<file path="src/rtl/seq_detect_param.sv">
// rtl/seq_detect_param.sv - parametrised serial pattern detector with hit counter
// Runtime-loadable pattern, valid-qualified input, overlap/non-overlap, saturating/wrapping count.
module seq_detect_param #(
  parameter int                 PAT_LEN  = 4,
  parameter logic [PAT_LEN-1:0] PATTERN  = 4'b1011,
  parameter int                 CNT_W    = 5,
  parameter bit                 OVERLAP  = 1'b1,
  parameter bit                 SATURATE = 1'b1
) (
  input  logic               clk,
  input  logic               rst,
  input  logic               din_valid,
  input  logic               din,
  input  logic               pat_load,
  input  logic [PAT_LEN-1:0] pat_value,
  input  logic               cnt_clr,
  output logic               hit,
  output logic [CNT_W-1:0]   count,
  output logic               sat
);

  localparam int FILL_W = $clog2(PAT_LEN);
  localparam logic [FILL_W-1:0] FILL_MAX = FILL_W'(PAT_LEN - 1);

  logic [PAT_LEN-1:0] pattern;
  logic [PAT_LEN-2:0] history;
  logic [FILL_W-1:0]  fill;
  logic [PAT_LEN-1:0] window;
  logic               accept;
  logic               match;

  assign accept = din_valid & ~pat_load;
  assign window = {history, din};
  // fill guards against matching on the zeroed history before enough bits arrived
  assign match  = accept && (fill == FILL_MAX) && (window == pattern);

  always_ff @(posedge clk or posedge rst) begin
    if (rst) begin
      pattern <= PATTERN;
      history <= '0;
      fill    <= '0;
      hit     <= 1'b0;
      count   <= '0;
      sat     <= 1'b0;
    end else if (pat_load) begin
      pattern <= pat_value;
      history <= '0;
      fill    <= '0;
      hit     <= 1'b0;
      count   <= '0;
      sat     <= 1'b0;
    end else begin
      hit <= match;
      if (accept) begin
        if (match && !OVERLAP) begin
          history <= '0;
          fill    <= '0;
        end else begin
          history <= window[PAT_LEN-2:0];
          if (fill != FILL_MAX) fill <= fill + FILL_W'(1);
        end
      end
      // a hit coinciding with a clear is counted as the first hit after the clear
      if (cnt_clr) begin
        count <= match ? CNT_W'(1) : '0;
        sat   <= 1'b0;
      end else if (match) begin
        if (SATURATE) begin
          if (&count) sat <= 1'b1;
          else        count <= count + CNT_W'(1);
        end else begin
          count <= count + CNT_W'(1);
          if (&count) sat <= 1'b1;
        end
      end
    end
  end

endmodule

</file>
<file path="config.mk">
export PLATFORM = asap7
export DESIGN_NAME = seq_detect_param
export DESIGN_NICKNAME = d
export VERILOG_FILES = /design/src/rtl/seq_detect_param.sv
export SDC_FILE = /design/constraint.sdc
export NUM_CORES = 1
export LEC_CHECK = 0
export ABC_CLOCK_PERIOD_IN_PS = 549
export BUFFER_PORTS_ARGS = -buffer_cell BUFx2_ASAP7_75t_R
export CAP_MARGIN = 20
export CORE_MARGIN = 1.2
export CORE_UTILIZATION = 59
export CORNER = BC
export DETAILED_ROUTE_END_ITERATION = 10
export HOLD_SLACK_MARGIN = 5.0
export PLACE_DENSITY = 0.89
export SYNTH_ARGS = -nofsm -noshare
export SYNTH_HDL_FRONTEND = slang
export SYNTH_SLANG_ARGS = --single-unit
export TNS_END_PERCENT = 30
</file>
<file path="constraint.sdc">
# times in ps, capacitances in fF
create_clock -name clk -period 549 [get_ports clk]
set_input_delay 109.8 -clock clk [delete_from_list [all_inputs] [get_ports clk]]
set_output_delay 109.8 -clock clk [all_outputs]
set_load 2 [all_outputs]
</file>
==> flow_summary.yaml, run 1 <==
logic_synthesis:
  yosysWarnings: 1
  syn_inst: 86
  netlist_top_cells_area: "DFFASRHQNx1 47%, NAND2x1 6.8%, OA21x2 5.6%"
  synth-async-reset-ratio: 1.000
  ys.flop_type: "DFFASRHQNx1"
  netlist_area_sq_um: 12.85
  syn_avg_cell_area_sq_um: 0.1494
  yosysUniqueCellTypes: 23
  yosysTopAreaCellShare: 0.4722
  yosysMostFrequentCell: "DFFASRHQNx1"
  synth_seq_cells: 16
  ys_seq_area_frac: 0.4722
  synthTopCellsByCount: "16 x DFFASRHQNx1, 13 x INVx1, 10 x NAND2x1, 7 x OA21x2, 6 x OA211x2"
  yosys.area.top_type: "DFFASRHQNx1"
power:
  powerDensity_mw_per_mm2: 4405
  power_switching_mw: 0.02319
  ir_drop_uv: 1608
  fin_total_pwr_mw: 0.06936
  leakagePower_nw: 7.272
  sw_frac_of_total: 0.3343
  clkPwrFrac: 0.294
  power_frac_seq: 0.482
  pwr-share-comb: 0.225
  intPower_mw: 0.04616
clock_network:
  ctsLongestPathBuffers: 2
  numCtsBuffers: 3
  clk_latency_ps: 32
  cts_setup_buffers: 0
  cts_tree: "built"
  post_cts_resized: 0
  htreeDepth: 1
  cts_root_buffer: "BUFx2"
  cts.sinks: 16
  clkTransAtPathRegs_ps: 20
  postCtsHoldBufs: 0
setup_path:
  crit_path_max_incr_delay_ps: 59
  path_cells: "INVx1 -> BUFx2"
  cp.buffers_inverters: 2
  crit_type: "reg -> out"
  critPathMaxFanout: 6
  crit_family: "flip-flops"
  cp_slowest_cell: "DFFASRHQNx1"
  rrSetupSlack_ps: 361
  endpoint_kind: "output pin"
  worstSetupStartpointType: "flip-flop"
  critPathRequiredTime_ps: 439
  critPathArrivalTime_ps: 131
global_route:
  grt_max_degree: 17
  grt_pass1_vias: 829
  track_usage: 0.05961
  grt_pass1_wl_microns: 376
  overflow: 0
routing:
  drt_wl_total_microns: 224
  routedWlPerCell_microns: 1.483
  vias_per_cell: 6.053
  m4_length_microns: 22
  drc: 0
  wl_m3_microns: 112
  route.vias.total: 914
  drt_iter0_drc: 22
  ant_nets: 0
  m2Wirelength_microns: 77
  drt_first_pass_iters: 2
sta:
  setup_viol: 0
  final_hold_viol_count: 0
  fin_tns_setup_ps: 0
  relSlewSlack: 0.6745
  skew_ps: 2.151
  fin_crit_ps: 240.3
  hold_ws_ps: 39.82
  timing.final.crit_share: 0.4378
  fmax_ghz: 4.161
  rsz0062_at_grt: "false"
  tightest_slew_ps: 104.2
  drv_slew: 0
placement:
  gp_congestion: 0.4905
  dpl_cell_area_sq_um: 15.53
  io_buffers: 16
  hpwl_microns: 171.2
final_layout:
  area_delta_synth_final_pct: 22.59
  final_util: 0.7941
  stdcell_area_sq_um: 15.75
  n_antenna_cell: 0
  final_nets: 131
  drive_gt1_frac: 0.3697
outcome:
  status: "finished, final reports clean"
floorplanning:
  core-area_sq_um: 19.83
  die_y_microns: 7.065
  initial_utilization: 0.6478
  ioPinCount: 17
  rows: 16
  dieArea_sq_um: 49.91
  die_w_microns: 7.065
flow_run:
  maxCapViolCount: 0
min_path:
  min_path_type: "reg -> reg"
## final timing paths
path                              end  startpoint  cells after the start
setup / recovery             count[0]    count[0]                      2
hold / removal                    sat         sat                      1
setup reg to reg             count[0]  pattern[3]                      4
hold reg to reg                   sat         sat                      1
max in group asynchronous  pattern[3]         rst                      2
min in group asynchronous         hit         rst                      2
## stage by stage
step	cells	setup WS, ps
global route	151	304.0
detailed placement	148	294.3
finish	151	308.7
global placement	148	295.8
CTS	151	309.4
floorplan	101	318.6
## registers in the layout (all words and copies together) (netlist names)
| register | cells |
|---|---|
| hit | 1 |
| sat | 1 |
| pattern | 4 |
| fill | 2 |
| history | 3 |
| count | 5 |
## power by group through the flow
| stage | logic, mW | registers [mW] | clock network, mW |
|---|---|---|---|
| floorplan | 0.0124 | 0.0340 | 0 |
| global placement | 0.0151 | 0.0342 | 0 |
| detailed placement | 0.0154 | 0.0343 | 0 |
| CTS | 0.0154 | 0.0334 | 0.0206 |
| global route | 0.0164 | 0.0335 | 0.0216 |
| finish | 0.0156 | 0.0334 | 0.0204 |
## cell usage in the layout (no fill, tap or decap)
| cell type | n |
|---|---|
| BUFx2 | 19 |
| DFFASRHQNx1 | 16 |
| TIEHIx1 | 16 |
| INVx1 | 13 |
| NAND2x1 | 10 |
| OA21x2 | 7 |
| OA211x2 | 6 |
| NOR2x1 | 5 |
| XNOR2x2 | 3 |
| AND5x1 | 3 |
| OR4x1 | 3 |
| AND2x2 | 2 |
| OR2x2 | 2 |
| OR5x1 | 2 |
| OA31x2 | 2 |
| OR3x1 | 2 |
| AOI21x1 | 2 |
| XOR2x2 | 1 |
| INVx2 | 1 |
| XNOR2x1 | 1 |
| XOR2x1 | 1 |
| OR5x2 | 1 |
| AND4x1 | 1 |
## metal layers
metal / share of wire / up-vias / track usage
M7: 0 / - / 0
M2: 0.34 / 490 / 0.1262
M5: 0.049 / 0 / 0.03077
M1: - / 341 / -
M3: 0.50 / 64 / 0.1188
M4: 0.098 / 19 / 0.01667
M6: 0 / 0 / 0
## logic make-up after synthesis
family | synth area share
AOI/OAI and AO/OA | 0.1623
xor gates and xnor gates | 0.07719
buffers and inverters | 0.05448
DFF | 0.4722
other | 0.003405
and+or+nand+nor | 0.2304
## cell type report
class                           instances  area, sq um
Multi-Input combinational cell         54        6.036
Tap cell                               32       0.9331
Inverter                               14       0.6269
Tie cell                               16       0.6998
Sequential cell                        16        6.065
Timing Repair Buffer                   16        1.166
Clock buffer                            3       0.2187
Fill cell                             104        4.082
## worst register-to-register path: stages, from the launching register on
cell	delay [ps]
DFFASRHQNx1	54
XOR2x1	24
OR5x2	49
OR5x1	33
OA211x2	26
Power figures use the tool's default switching activity.
==> run 2, diff against run 1 <==
- ABC_CLOCK_PERIOD_IN_PS: 549 -> 230
- CORE_UTILIZATION: 59 -> 55
- PLACE_DENSITY: 0.89 -> 0.84
- clock period: 549 -> 230 ps (I/O delays scaled with it)
==> flow_summary.yaml, run 2 (same netlist as run 1, synthesis figures left out) <==
final_layout:
  final_cell_mix: "19 x BUFx2, 16 x DFFASRHQNx1, 16 x TIEHIx1"
  area_delta_synth_final_pct: 24.40
  final_nets: 131
  regMostFlops: "count"
  n_antenna_cell: 0
  drive_gt1_frac: 0.3750
  reg.largest.list: "count (5), pattern (4), history (3)"
  stdcell_area_sq_um: 15.98
  largest_register_ffs: 5
  final_common_cell: "BUFx2"
  final_cells: 154
clock_network:
  clkTransAtPathRegs_ps: 20
  ctsLongestPathBuffers: 2
  htreeDepth: 1
  cts_setup_buffers: 0
  cts_tree: "built"
  cts.sinks: 16
  clk_latency_ps: 33
  postCtsHoldBufs: 0
  cts_root_buffer: "BUFx2"
  numCtsBuffers: 3
  post_cts_resized: 0
floorplanning:
  rows: 17
  core-area_sq_um: 21.81
  dieArea_sq_um: 52.30
  die_w_microns: 7.232
  initial_utilization: 0.5889
  die_y_microns: 7.232
  ioPinCount: 17
sta:
  relSlewSlack: 0.6786
  drv_slew: 0
  rsz0062_at_grt: "false"
  setup_viol: 0
  fmax_ghz: 5.327
  timing.final.crit_share: 0.8162
  skew_ps: 2.141
  fin_crit_ps: 187.7
  hold_ws_ps: 24.72
  final_hold_viol_count: 0
  fin_tns_setup_ps: 0
  tightest_slew_ps: 102.8
setup_path:
  worstSetupStartpointType: "flip-flop"
  critPathMaxFanout: 6
  critPathRequiredTime_ps: 259
  endpoint_kind: "flip-flop"
  crit_type: "reg -> reg"
  rrSetupSlack_ps: 42
  critPathArrivalTime_ps: 217
power:
  ir_drop_uv: 4567
  fin_total_pwr_mw: 0.1870
  leakagePower_nw: 7.424
  powerDensity_mw_per_mm2: 11700
routing:
  drt_iter0_drc: 15
  ant_nets: 0
  drt_wl_total_microns: 217
  vias_per_cell: 5.786
  route.vias.total: 891
  drt_first_pass_iters: 2
  drc: 0
  wl_m3_microns: 108
  routedWlPerCell_microns: 1.409
  m2Wirelength_microns: 75
  m4_length_microns: 18
global_route:
  overflow: 0
  grt_pass1_vias: 867
  track_usage: 0.05795
  grt_pass1_wl_microns: 363
  grt_max_degree: 17
placement:
  dpl_cell_area_sq_um: 15.59
  io_buffers: 16
  hpwl_microns: 171.7
  placedCellCount: 150
  gp_congestion: 0.4821
outcome:
  status: "finished, final reports clean"
flow_run:
  maxCapViolCount: 0
min_path:
  min_path_type: "in -> reg"
[run 2: final timing paths]
path | startpoint | to | cells after the start
max in group asynchronous | rst | pattern[3] | 2
worst min-delay path | pat_value[1] | pattern[1] | 2
min in group asynchronous | rst | pattern[2] | 2
worst max register to register | pattern[3] | count[0] | 4
worst min register to register | sat | sat | 1
worst max-delay path | pattern[3] | count[0] | 4
[run 2: critical path, stage by stage (launching register included)]
cell and delay (ps):
DFFASRHQNx1 54, XOR2x1 24, OR5x2 48, OR5x1 32
OA211x2 26
[run 2: area by class of cell]
type | instances | area, sq um
flip-flops and latches | 16 | 6.065
multi-input cells | 54 | 6.036
fillers | 109 | 5.832
repair buffers | 16 | 1.166
well taps | 34 | 0.9914
tie cells | 16 | 0.6998
inverters | 14 | 0.6269
clock buffers | 4 | 0.3937
[run 2: stage by stage]
stage | utilization | setup slack, ps
after floorplan | - | 50.32
after global placement | 0.7146 | 40.39
after detailed placement | 0.7146 | 38.65
after CTS | 0.7326 | 41.99
after global routing | 0.7326 | 38.16
final | 0.7326 | 42.27
[run 2: metal layers]
metal | share of wire | track usage | vias up
M1 | - | - | 343
M2 | 0.35 | 0.1092 | 486
M7 | 0 | 0 | -
M6 | 0 | 0 | 0
M3 | 0.50 | 0.1139 | 48
M5 | 0.069 | 0.03917 | 0
M4 | 0.083 | 0.02435 | 14
[run 2: power by group]
group / switching (mW) / internal (mW)
clock network: 0.0332 / 0.0371
registers: 0.00569 / 0.0741
logic: 0.0186 / 0.0183
